`src/rtl/pipe_stage_skid.sv`:
```
// Elastic pipeline stage: valid/ready handshake carrying a payload and a
// control field. SKID=1 adds a second (skid) entry so in_ready comes straight
// off state flops; SKID=0 is a single entry with a combinational in_ready.
// Control bits read as zero whenever the stage holds nothing, so a bubble can
// never trigger a register or memory write downstream.
module pipe_stage_skid #(
  parameter int unsigned DATA_W = 128,
  parameter int unsigned CTRL_W = 8,
  parameter int unsigned SKID   = 1
) (
  input  logic              clk,
  input  logic              reset,
  input  logic              in_valid,
  output logic              in_ready,
  input  logic [DATA_W-1:0] in_data,
  input  logic [CTRL_W-1:0] in_ctrl,
  input  logic              flush,
  output logic              out_valid,
  input  logic              out_ready,
  output logic [DATA_W-1:0] out_data,
  output logic [CTRL_W-1:0] out_ctrl,
  output logic [1:0]        occupancy
);

  // Encoding equals the number of held entries, so occupancy is the state.
  typedef enum logic [1:0] {
    S_EMPTY = 2'd0,
    S_ONE   = 2'd1,
    S_TWO   = 2'd2
  } state_t;

  state_t              state, state_nxt;
  logic [DATA_W-1:0]   main_data, skid_data;
  logic [CTRL_W-1:0]   main_ctrl, skid_ctrl;
  logic                main_valid;
  logic                accept, release_head;
  logic                main_load_in, main_load_skid, skid_load;

  assign main_valid   = (state != S_EMPTY);
  assign accept       = in_valid && in_ready;
  assign release_head = main_valid && out_ready;

  // in_ready: decode of the state flops only (SKID=1) or bypass on release (SKID=0)
  generate
    if (SKID != 0) begin : g_skid
      assign in_ready = (state != S_TWO);
    end else begin : g_no_skid
      assign in_ready = (state == S_EMPTY) || out_ready;
    end
  endgenerate

  // Next-state and load-enable decode; flush drops every entry and any accept
  always_comb begin
    // NOTE: every output of this block gets a default first so no latch is inferred.
    state_nxt      = state;
    main_load_in   = 1'b0;
    main_load_skid = 1'b0;
    skid_load      = 1'b0;
    if (flush) begin
      state_nxt = S_EMPTY;
    end else begin
      case (state)
        S_EMPTY: begin
          if (accept) begin
            state_nxt    = S_ONE;
            main_load_in = 1'b1;
          end
        end
        S_ONE: begin
          if (accept && release_head) begin
            main_load_in = 1'b1;
          end else if (accept && (SKID != 0)) begin
            state_nxt = S_TWO;
            skid_load = 1'b1;
          end else if (release_head) begin
            state_nxt = S_EMPTY;
          end
        end
        S_TWO: begin
          if (release_head) begin
            state_nxt      = S_ONE;
            main_load_skid = 1'b1;
          end
        end
        default: state_nxt = S_EMPTY;
      endcase
    end
  end

  // State and entry registers; data registers hold their value on flush
  always_ff @(posedge clk) begin
    // NOTE: sequential state uses non-blocking assignments so every flop samples pre-edge values.
    if (reset) begin
      state     <= S_EMPTY;
      // NOTE: payload registers are reset too, so out_data reads zero after reset rather than X.
      main_data <= '0;
      main_ctrl <= '0;
      skid_data <= '0;
      skid_ctrl <= '0;
    end else begin
      state <= state_nxt;
      if (main_load_in) begin
        main_data <= in_data;
        main_ctrl <= in_ctrl;
      end else if (main_load_skid) begin
        main_data <= skid_data;
        main_ctrl <= skid_ctrl;
      end
      if (skid_load) begin
        skid_data <= in_data;
        skid_ctrl <= in_ctrl;
      end
    end
  end

  assign out_valid = main_valid;
  assign out_data  = main_data;
  assign out_ctrl  = main_valid ? main_ctrl : '0;
  assign occupancy = state;

endmodule

```
`config.mk`:
```
export PLATFORM = ihp-sg13g2
export DESIGN_NAME = pipe_stage_skid
export DESIGN_NICKNAME = d
export VERILOG_FILES = /design/src/rtl/pipe_stage_skid.sv
export SDC_FILE = /design/constraint.sdc
export NUM_CORES = 1
export LEC_CHECK = 0
export BUFFER_PORTS_ARGS = -buffer_cell sg13g2_buf_1
export CORE_ASPECT_RATIO = 1.25
export CORE_MARGIN = 22
export CORE_UTILIZATION = 50
export DETAILED_ROUTE_END_ITERATION = 8
export PLACE_DENSITY = 0.9
export SLEW_MARGIN = 30
export SYNTH_ARGS = -nofsm -noshare
export SYNTH_HDL_FRONTEND = slang
export SYNTH_SLANG_ARGS = --single-unit
```
`constraint.sdc`:
```
create_clock -name clk -period 1.05 [get_ports clk]
set_input_delay 0.21 -clock clk [delete_from_list [all_inputs] [get_ports clk]]
set_output_delay 0.21 -clock clk [all_outputs]
set_load 0.03 [all_outputs]
```
### After elaboration in Yosys (flattened, before gate mapping)

Cells that the tools add are included.

| cells by class | value |
|---|---|
| equality and inequality tests | 7 |
| muxes and demuxes | 21 |
| reductions and logical operators | 8 |

Operator list:

| cell | count |
|---|---|
| $mux 128 | 2 |
| $mux 8 | 3 |
| $mux 2 | 5 |
| $mux 1 | 9 |
| $ne 2x2->1 const B | 4 |
| $pmux 2 s3 | 1 |
| $reduce_and 4->1 | 1 |
| $reduce_bool 2->1 | 2 |
| $logic_and 1x1->1 | 3 |
| $ne 3x3->1 const B | 1 |
| $eq 2x1->1 const B | 1 |
| $eq 2x2->1 const B | 1 |
| $logic_not 2->1 | 1 |
| $pmux 1 s2 | 1 |
| $reduce_or 2->1 | 1 |

| storage, ports and cells | value |
|---|---|
| register bits after elaboration | 274 |

### Depth between registers and ports, before layout

Gate-level depths: netlist (run 1).

| depth | value |
|---|---|
| depth after elaboration | 7 |
| gate-level depth with buffers | 8 |
| depth with buffers taken out | 4 |

### Worst setup path after synthesis (run 1)

OpenSTA, ideal clock, no wires.

| timing | value |
|---|---|
| kind | register to register |
| start point | reg state[1], in the netlist occupancy[1] |
| end point | reg main_data[97], in the netlist out_data[97] |
| setup time | 0.122 ns |
| arrival time | 1.006 ns |
| setup slack | -0.078 ns |
| cell stages (with the launch flop) | 9 |
| buffers on the path | 4 |
| cells stage by stage | dfrbpq_1 -> buf_8 -> nor2b_2 -> and2_2 -> buf_16 -> buf_16 -> buf_16 -> a21oi_1 -> a21oi_2 |

| between the ends | value |
|---|---|
| longest elaborated chain between the ends | 7 |
| elaborated cells on any way between the ends | 17 |

Ends and longest elaborated chain:

| element | line | text |
|---|---|---|
| start: declaration | 32 | `state_t state, state_nxt;` |
| start signal: assignment | 101 | `state <= state_nxt;` |
| $ne 2x2->1 or $reduce_bool 2->1 (tied branches) | 46, 39 |  |
| $logic_and 1x1->1 (on tied branches) | 40, 41 |  |
| $logic_and 1x1->1 | 70 | `if (accept && release_head) begin` |
| $mux 1 | 70 |  |
| $pmux 1 s2 | 62 | `case (state)` |
| $mux 1 | 59 | `if (flush) begin` |
| $mux 128 or $reduce_bool 2->1 (tied branches) | n/a |  |
| end signal: assignment | 103 | `main_data <= in_data;` |
| end signal: assignment | 106 | `main_data <= skid_data;` |
| end: declaration | 33 | `logic [DATA_W-1:0] main_data, skid_data;` |

Parallel ways exist; a longest one is shown, timed or not.
A chain may end at the register's enable or synchronous reset.

### Worst setup path in the final report (run 1)

| timing | value |
|---|---|
| start point | reg state[1], in the netlist occupancy[1] |
| end point | reg main_data[57], in the netlist out_data[57] |

Same word-level chain as after synthesis.

==> out/metrics.csv, run 1 <==
metric,value,unit
gr busiest metal,Metal2,
status,"complete, but fails checks",
total power,0.02700,W
Synth top area share,56.70,%
final setup margin,-0.1475,ns
remaining global-route overflow,0,
"Distinct cells, synth",22,
RSZ-0062 raised after global routing,true,
Max VDD drop,15.54,mV
post-layout minimum cycle time,1.197,ns
# fillers,1427,
Worst Hold End,skid_data[80]$_SDFFE_PP0P_,
Synth Register Bits,274,
vias in the first global route,13300,
"top cells by area, synth","dfrbpq_1 (57%), a21oi_1 (15%), nand2_1 (13%), o21ai_1 (5.3%), buf_8 (4.1%)",
area grow syn2layout,61.26,%
number of H-tree levels,3,
Die X,238.6,µm
Yosys top cell by area,dfrbpq_1,
IO Port Bufs,280,
yosys warns,1,
maxcap violations,0,
syn avg cell area,17.08,µm²
"Cell Area, Synth",23670,µm²
critical path's most frequent cell,buf_8,
crit path kind,reg -> reg,
Pre-antenna DRT Iters,5,
register area share after synthesis,56.70,%
Worst-Skew Late Latency,0.31,ns
period utilization,114.0,%
final antenna-violating net count,0,
Starting Density,50.34,%
first-pass GRT wire length,104500,µm
Via density,6.633,
initial antenna violation count,0,
HPWL Detailed,45340,µm
commonest cells in the netlist,"nand2_1 (410), a21oi_1 (397), dfrbpq_1 (274), o21ai_1 (138), buf_8 (41)",
share of cells above drive strength 1,41.31,%
crit start category,register,
Detailed Route Iter0 Violations,1379,
reg-to-reg startpoint,occupancy[1]$_SDFFE_PP0P_,
failing checks,setup timing,
Reg2Reg Setup Slack,-0.15,ns
Num CTS Buffers,44,
worst reg2reg path depth,8,
CP Data Required Time,1.22,ns
GR Util Metal4,1.806,%
Hold/Removal Path Class,in -> reg,
critical path's slowest cell,dfrbpq_2,
hold path depth,3,
Fin. Hold Viols,0,
"Reg clk slew, reported paths",0.03,ns
largest net degree at the start of global routing,9,
synthesized netlist cell count,1386,
final setup vio count,284,
DRT Wirelength,80290,µm
Die ar.,68550,µm²
Critical Path Sink Type,register,
Crit path arrival time,1.37,ns
setup TNS,-19.54,ns
cell with the most instances after synthesis,nand2_1,
max frequency,0.8351,GHz
global routing usage on Metal3,16.34,%
nets,2306,
row cnt,64,
Slew HR,88.56,%
"Top FF cell, synth",dfrbpq_1,
CTS tree,built,
final hold slack,0.09634,ns
GR Util Metal2,37.96,%
n_taps,0,
diode count,0,
TritonCTS Sinks,274,
Finished Cell Area,38180,µm²
max-fanout violation count,0,
Max stage delay on crit path,0.20,ns
Max Buffers Root-to-Sink,3,
CP Cell Sequence,buf_2 -> nor2b_2 -> nand3_1 -> buf_8 -> buf_8 -> buf_8 -> o21ai_1 -> a21oi_2,
Leak Pwr,1016,nW
CP max FO,7,
PD cells,707.3,nW/µm²
GR Util All Layers,13.29,%
DR WL/cell,37.01,µm
HP Start,in_data[80],
"Slew Viols, Final",0,
R2R Path End,out_data[57]$_SDFFE_PP0P_,
gpl congestion,0.5620,
total number of vias,14390,
DRC viols,0,
Fin Clk Skew,0.01543,ns
root buffer cell,buf_8,
worst-margin pin slew,0.2869,ns
floorplan core area,47030,µm²
Top Ports,281,
placed instance area,29160,µm²
Die Ht,287.3,µm
==> cells by family after synthesis <==
family,count (synthesis),synth area share [%]
compound gates,548,21.30
flops,274,56.70
buf+inv,130,8.354
other cells,1,0.03066
simple gates,433,13.61
==> worst max path at each step <==
stage,cells after the start,slack [ns],endpoint,start
floorplan,8,-0.01,out_data[97]$_SDFFE_PP0P_,occupancy[1]$_SDFFE_PP0P_
global placement,8,-0.19,out_data[121]$_SDFFE_PP0P_,out_ready
detailed placement,8,-0.22,skid_data[27]$_SDFFE_PP0P_,out_ready
CTS,4,-0.11,out_ctrl[7],occupancy[0]$_SDFFE_PP0P_
global route,8,-0.21,out_data[41]$_SDFFE_PP0P_,occupancy[1]$_SDFFE_PP0P_
finish,8,-0.15,out_data[57]$_SDFFE_PP0P_,occupancy[1]$_SDFFE_PP0P_
==> cells in the final DEF, fill, tap and decap left out, types with 3 or more instances in the layout <==
master,count
a21oi_2,305
buf_1,354
tiehi,274
buf_4,16
dfrbpq_1,272
inv_1,4
buf_8,100
nor3_2,3
buf_16,141
nand2_2,289
buf_2,24
o21ai_1,138
nand2_1,121
a21oi_1,105
nor2b_2,11
==> registers in the layout, indices dropped and copies added, names as in the netlist <==
signal     cells
out_data     128
skid_ctrl      8
main_ctrl      8
occupancy      2
skid_data    128
==> stage by stage <==
stage | utilization (%) | instances | worst slack (ns)
after global routing | 81.17 | 2169 | -0.2146
after detailed placement | 62.01 | 2073 | -0.2183
after CTS | 75.84 | 2148 | -0.1071
after global placement | 62.01 | 2073 | -0.1868
final | 81.17 | 2169 | -0.1475
after floorplan | - | 1659 | -0.01377
==> routing by layer <==
metal	routed length [µm]	vias up	part of all wire (%)
Metal5	106	-	0.13
Metal4	10340	20	13
Metal3	27230	1177	34
Metal2	42610	6977	53
Metal1	-	6213	-
==> timing repair <==
action,4_1_cts,5_1_grt
endpoints found under the setup margin,191,281
setup buffers,25,25
gates resized for setup,574,350
pin swaps,165,119
hold buffers,0,0
hold endpoints to repair,0,0
==> where the power goes <==
| group | total [W] | switching, W | internal [W] |
|---|---|---|---|
| sequential | 0.0148 | 0.000194 | 0.0146 |
| combinational | 0.00250 | 0.00158 | 0.000924 |
| clock | 0.00969 | 0.00341 | 0.00628 |
==> final cells by class <==
| type | instances | area [µm²] | area share [%] |
|---|---|---|---|
| inverters | 5 | 39.92 | 0.1046 |
| flip-flops and latches | 274 | 13430 | 35.17 |
| tie cells | 274 | 1989 | 5.209 |
| repair buffers | 585 | 9702 | 25.41 |
| multi-input cells | 981 | 10950 | 28.67 |
| clock buffers | 50 | 2072 | 5.428 |
==> critical path: cells and delay by family (launching register included) <==
family,cells,cell delay [ns]
and+or+nand+nor,2,0.19
DFF,1,0.20
AOI/OAI and AO/OA,2,0.25
buffers and inverters,4,0.40
Note: power is estimated with default switching activity, not from simulation.
==> run 2: changes to the inputs <==
--- a/config.mk
+++ b/config.mk
@@ -15,3 +15,4 @@
 export SYNTH_ARGS = -nofsm -noshare
 export SYNTH_HDL_FRONTEND = slang
 export SYNTH_SLANG_ARGS = --single-unit
+export TNS_END_PERCENT = 30
==> run 2 against run 1 <==
Net effect: die area is the same; the run still ends with setup timing unresolved; sequential power about the same; highest routed layer unchanged; clock power is essentially flat; clock skew fell by 0.0088 ns; combinational power shrank 3%; final cell count decreased by 0.46%; sequential share of layout area grew 1.0 points; critical path type unchanged; cell area shrank 2.8%.
==> out/metrics.csv, run 2 (same netlist as run 1, synthesis figures left out) <==
metric,value,unit,change
status,"complete, but fails checks",,
failing checks,setup timing,,
Die X,238.6,µm,unchanged
Detailed Route Iter0 Violations,1446,,+4.9%
Num CTS Buffers,44,,unchanged
placed insts,2073,,unchanged
crit start category,register,,
Fin Clk Skew,0.006598,ns,-0.008833 ns
PD cells,724.3,nW/µm²,+2.4%
worst-margin pin slew,0.2306,ns,-0.05630 ns
Die ar.,68550,µm²,unchanged
DRT Wirelength,77140,µm,-3.9%
crit path kind,reg -> reg,,
post-layout minimum cycle time,1.191,ns,-0.006010 ns
Leak Pwr,1047,nW,+3.0%
RSZ-0062 raised after global routing,true,,
DRC viols,0,,unchanged
# fillers,1523,,+6.7%
Starting Density,50.34,%,unchanged
total power,0.02688,W,-0.43%
GR Util All Layers,11.97,%,-1.3 points
DR WL/cell,35.73,µm,-3.5%
vias in the first global route,12760,,-4.0%
Max Buffers Root-to-Sink,3,,unchanged
final antenna-violating net count,0,,unchanged
"commonest non-fill, non-tap cell in the layout",buf_1,,
remaining global-route overflow,0,,unchanged
nets,2296,,-0.43%
CP max FO,8,,+1
hold path depth,3,,unchanged
root buffer cell,buf_8,,
period utilization,113.5,%,-0.57 points
number of H-tree levels,3,,unchanged
HPWL Detailed,45340,µm,unchanged
Top Ports,281,,unchanged
initial antenna violation count,0,,unchanged
Hold/Removal Path Class,in -> reg,,
CTS tree,built,,
final setup vio count,280,,-1.4%
first-pass GRT wire length,95140,µm,-9.0%
reg-to-reg startpoint,occupancy[1]$_SDFFE_PP0P_,,
floorplan core area,47030,µm²,unchanged
diode count,0,,unchanged
fin cells,2159,,-0.46%
share of cells above drive strength 1,36.73,%,-4.6 points
HP Start,in_data[114],,
"Slew Viols, Final",0,,unchanged
hold-fix buffers at CTS,0,,unchanged
maxcap violations,0,,unchanged
"Reg clk slew, reported paths",0.03,ns,about the same
wl on Metal2,41720,µm,-2.1%
Metal4 wire len,8936,µm,-14%
Via density,6.560,,-1.1%
Top Metal Used,Metal5,,
max frequency,0.8393,GHz,+0.50%
row cnt,64,,unchanged
Fin. Hold Viols,0,,unchanged
Place WS,-0.2183,ns,unchanged
area grow syn2layout,56.81,%,
gpl congestion,0.5620,,unchanged
IO Port Bufs,280,,unchanged
Critical Path Sink Type,register,,
Crit path arrival time,1.35,ns,-0.02 ns
Max VDD drop,24.90,mV,+60%
Slew HR,90.80,%,+2.2 points
CP Data Required Time,1.21,ns,about the same
Pre-antenna DRT Iters,5,,unchanged
Worst Hold End,skid_data[114]$_SDFFE_PP0P_,,
worst reg2reg path depth,7,,-1
largest net degree at the start of global routing,9,,unchanged
routed wl Metal3,26410,µm,-3.0%
max-fanout violation count,0,,unchanged
final setup margin,-0.1415,ns,+0.006010 ns
TritonCTS Sinks,274,,unchanged
R2R Path End,out_data[64]$_SDFFE_PP0P_,,
total number of vias,14160,,-1.6%
n_taps,0,,unchanged
Worst-Skew Late Latency,0.31,ns,about the same
most frequent cells in the layout,"buf_1 (351), tiehi (274), a21oi_2 (272), dfrbpq_1 (272), nand2_2 (228)",,
Reg2Reg Setup Slack,-0.14,ns,about the same
Die Ht,287.3,µm,unchanged
## run 2: repair_timing
item,in CTS,in global routing
pin swaps,100,163
resized for setup,341,447
endpoints found under the setup margin,191,284
gates cloned,0,0
setup buffers,20,19
## run 2: worst max-delay path by stage
stage | from | end | slack [ns]
global placement | out_ready | out_data[121]$_SDFFE_PP0P_ | -0.19
CTS | occupancy[0]$_SDFFE_PP0P_ | out_ctrl[7] | -0.11
detailed placement | out_ready | skid_data[27]$_SDFFE_PP0P_ | -0.22
finish | occupancy[1]$_SDFFE_PP0P_ | out_data[64]$_SDFFE_PP0P_ | -0.14
global route | occupancy[1]$_SDFFE_PP0P_ | skid_data[87]$_SDFFE_PP0P_ | -0.22
floorplan | occupancy[1]$_SDFFE_PP0P_ | out_data[97]$_SDFFE_PP0P_ | -0.01
## run 2: metal layers
metal   global-route usage [%]  up-vias
Metal1                       -     6197
Metal2                   33.66     6890
Metal3                   15.16     1059
Metal4                   1.580       17
Metal5                       0        -
## run 2: through the flow
step | instance area (µm²) | hold slack (ns) | utilization [%] | TNS (ns)
2_1_floorplan | 25660 | 0.2670 | - | -0.1777
4_1_cts | 33850 | 0.05609 | 71.98 | -3.629
6_report | 37120 | 0.09187 | 78.93 | -18.88
3_3_place_gp | 29160 | 0.2738 | 62.01 | -34.67
3_5_place_dp | 29160 | 0.2799 | 62.01 | -39.67
5_1_grt | 37120 | 0.06421 | 78.93 | -38.14
## run 2: report_power, final
part | internal [W] | total (W) | switching, W
sequential | 0.0146 | 0.0148 | 0.000187
combinational | 0.000882 | 0.00242 | 0.00153
clock | 0.00628 | 0.00967 | 0.00338
## run 2: worst max-delay path, stage by stage (launching register included)
cell,delay [ns]
dfrbpq_2,0.20
nand2b_2,0.14
nor3_2,0.18
buf_8,0.13
buf_8,0.09
buf_2,0.11
a21oi_1,0.05
a21oi_1,0.14
## run 2: area by class of cell
class                           instances  area, µm²  area share, %
Clock buffer                           50       2072          5.582
Inverter                                5      39.92         0.1075
Multi-Input combinational cell        981      10530          28.38
Sequential cell                       274      13430          36.17
Tie cell                              274       1989          5.357
Timing Repair Buffer                  575       9059          24.40
==> run 3: changes to the inputs <==
==> constraint.sdc (replaced) <==
create_clock -name clk -period 1.05 [get_ports clk]
set_input_delay 0.1575 -clock clk [delete_from_list [all_inputs] [get_ports clk]]
set_output_delay 0.1575 -clock clk [all_outputs]
set_load 0.03 [all_outputs]
==> run 3 against run 2 <==
Net effect: final cell count is 0.74% lower; critical endpoint is now main_ctrl[0]$_SDFFE_PP0P_; clock power decreased by 2.1%; first-iteration DRC count shrank 39%; flip-flop and latch count is the same; worst hold slack worse by 0.055 ns; the run still ends with setup timing unresolved; core utilization is 7.6 points lower; fmax grew 5.7%; largest power group unchanged.
==> out/metrics.csv, run 3 (same netlist as run 1, synthesis figures left out) <==
metric,value,unit,change
status,"complete, but fails checks",,
failing checks,setup timing,,
reg-to-reg startpoint,occupancy[1]$_SDFFE_PP0P_,,
HP Start,in_data[18],,
Num CTS Buffers,44,,unchanged
CP max FO,8,,unchanged
total number of vias,12620,,-11%
Worst-Skew Late Latency,0.30,ns,about the same
IO Port Bufs,280,,unchanged
fin cells,2143,,-0.74%
critical path launch point,occupancy[1]$_SDFFE_PP0P_,,
Reg2Reg Setup Slack,-0.08,ns,+0.06 ns
hold-fix buffers at CTS,0,,unchanged
diode count,0,,unchanged
Hold/Removal Path Class,in -> reg,,
Starting Density,50.34,%,unchanged
max frequency,0.8874,GHz,+5.7%
"Reg clk slew, reported paths",0.03,ns,about the same
row cnt,64,,unchanged
largest net degree at the start of global routing,9,,unchanged
Die Ht,287.3,µm,unchanged
PD cells,782.9,nW/µm²,+8.1%
Fin. Hold Viols,0,,unchanged
Detailed Route Iter0 Violations,888,,-39%
max-fanout violation count,0,,unchanged
most frequent cells in the layout,"buf_1 (362), nand2_1 (315), tiehi (274)",,
crit path to,main_ctrl[0]$_SDFFE_PP0P_,,
Crit path arrival time,1.31,ns,-0.04 ns
first-pass GRT wire length,86940,µm,-8.6%
nets,2280,,-0.70%
GR Util All Layers,10.84,%,-1.1 points
vias in the first global route,12100,,-5.1%
maxcap violations,0,,unchanged
final setup vio count,178,,-36%
Max Buffers Root-to-Sink,3,,unchanged
"Slew Viols, Final",0,,unchanged
DR WL/cell,28.67,µm,-20%
Top Ports,281,,unchanged
gpl congestion,0.5600,,-0.36%
DRC viols,0,,unchanged
floorplan core area,47030,µm²,unchanged
Critical Path Sink Type,register,,
initial antenna violation count,0,,unchanged
crit start category,register,,
post-layout minimum cycle time,1.127,ns,-0.06460 ns
RSZ-0062 raised after global routing,true,,
CTS tree,built,,
Die ar.,68550,µm²,unchanged
"commonest non-fill, non-tap cell in the layout",buf_1,,
Via density,5.889,,-10%
Slew HR,90.12,%,-0.68 points
worst-margin pin slew,0.2477,ns,+0.01711 ns
HPWL Detailed,44490,µm,-1.9%
final setup margin,-0.07687,ns,+0.06460 ns
placed insts,2071,,-0.096%
total power,0.02625,W,-2.4%
CP Data Required Time,1.23,ns,+0.02 ns
crit path kind,reg -> reg,,
Place WS,-0.3431,ns,-0.1249 ns
R2R Path End,main_ctrl[0]$_SDFFE_PP0P_,,
DRT Wirelength,61430,µm,-20%
root buffer cell,buf_8,,
remaining global-route overflow,0,,unchanged
Max VDD drop,17.02,mV,-32%
n_taps,0,,unchanged
Final Core Density,71.28,%,-7.6 points
worst reg2reg path depth,8,,+1
share of cells above drive strength 1,23.10,%,-14 points
period utilization,107.3,%,-6.2 points
Die X,238.6,µm,unchanged
# fillers,1925,,+26%
TritonCTS Sinks,274,,unchanged
area grow syn2layout,41.62,%,
Leak Pwr,1154,nW,+10%
final antenna-violating net count,0,,unchanged
Pre-antenna DRT Iters,5,,unchanged
number of H-tree levels,3,,unchanged
Fin Clk Skew,0.006144,ns,-0.0004538 ns
## run 3: area by class of cell
cell class / instances / area (µm²) / share of cell area [%]
clock buffers: 50 / 2072 / 6.181
inverters: 5 / 32.66 / 0.09742
multi-input cells: 981 / 9312 / 27.78
flip-flops and latches: 274 / 13430 / 40.05
tie cells: 274 / 1989 / 5.932
repair buffers: 559 / 6693 / 19.97
## run 3: worst min-delay path by stage
stage	cells after the start	endpoint	slack, ns
6_report	3	skid_data[18]$_SDFFE_PP0P_	0.04
5_1_grt	3	skid_data[7]$_SDFFE_PP0P_	0.002
4_1_cts	3	skid_data[124]$_SDFFE_PP0P_	0.007
3_5_place_dp	2	out_data[50]$_SDFFE_PP0P_	0.28
3_3_place_gp	2	out_data[126]$_SDFFE_PP0P_	0.28
2_1_floorplan	1	occupancy[1]$_SDFFE_PP0P_	0.22
## run 3: timing repair
item                       4_1_cts  5_1_grt
pin swaps                       31      107
setup endpoints to repair      225      279
setup buffers                    9       13
gates resized for setup        151      200
cloned                           0        0
## run 3: power by group
group | internal [W] | switching [W] | total (W)
Clock | 0.00628 | 0.00319 | 0.00947
Sequential | 0.0146 | 0.000135 | 0.0148
Combinational | 0.000712 | 0.00132 | 0.00203
Total | 0.0216 | 0.00464 | 0.0262
## run 3: critical path, cell delays in order (launching register included)
cell and delay, ns:
dfrbpq_2 0.21, buf_8 0.08, nor2b_2 0.06, nand3_1 0.11, buf_8 0.12, buf_4 0.11
buf_8 0.10, o21ai_1 0.15, a21oi_2 0.06
## run 3: metal layers
layer	vias up	wire length (µm)	track usage [%]
Metal3	528	22740	14.39
Metal5	-	12	0
Metal1	6173	-	-
Metal4	4	4191	0.6539
Metal2	5916	34490	30.39
## run 3: per-stage QoR
stage	area [µm²]	TNS (ns)	hold slack, ns
after global routing	33520	-22.94	0.001627
after floorplan	25660	-0.1777	0.2190
after detailed placement	29110	-30.75	0.2799
after global placement	29100	-18.30	0.2751
final	33520	-3.371	0.03724
after CTS	32200	-2.468	0.006557
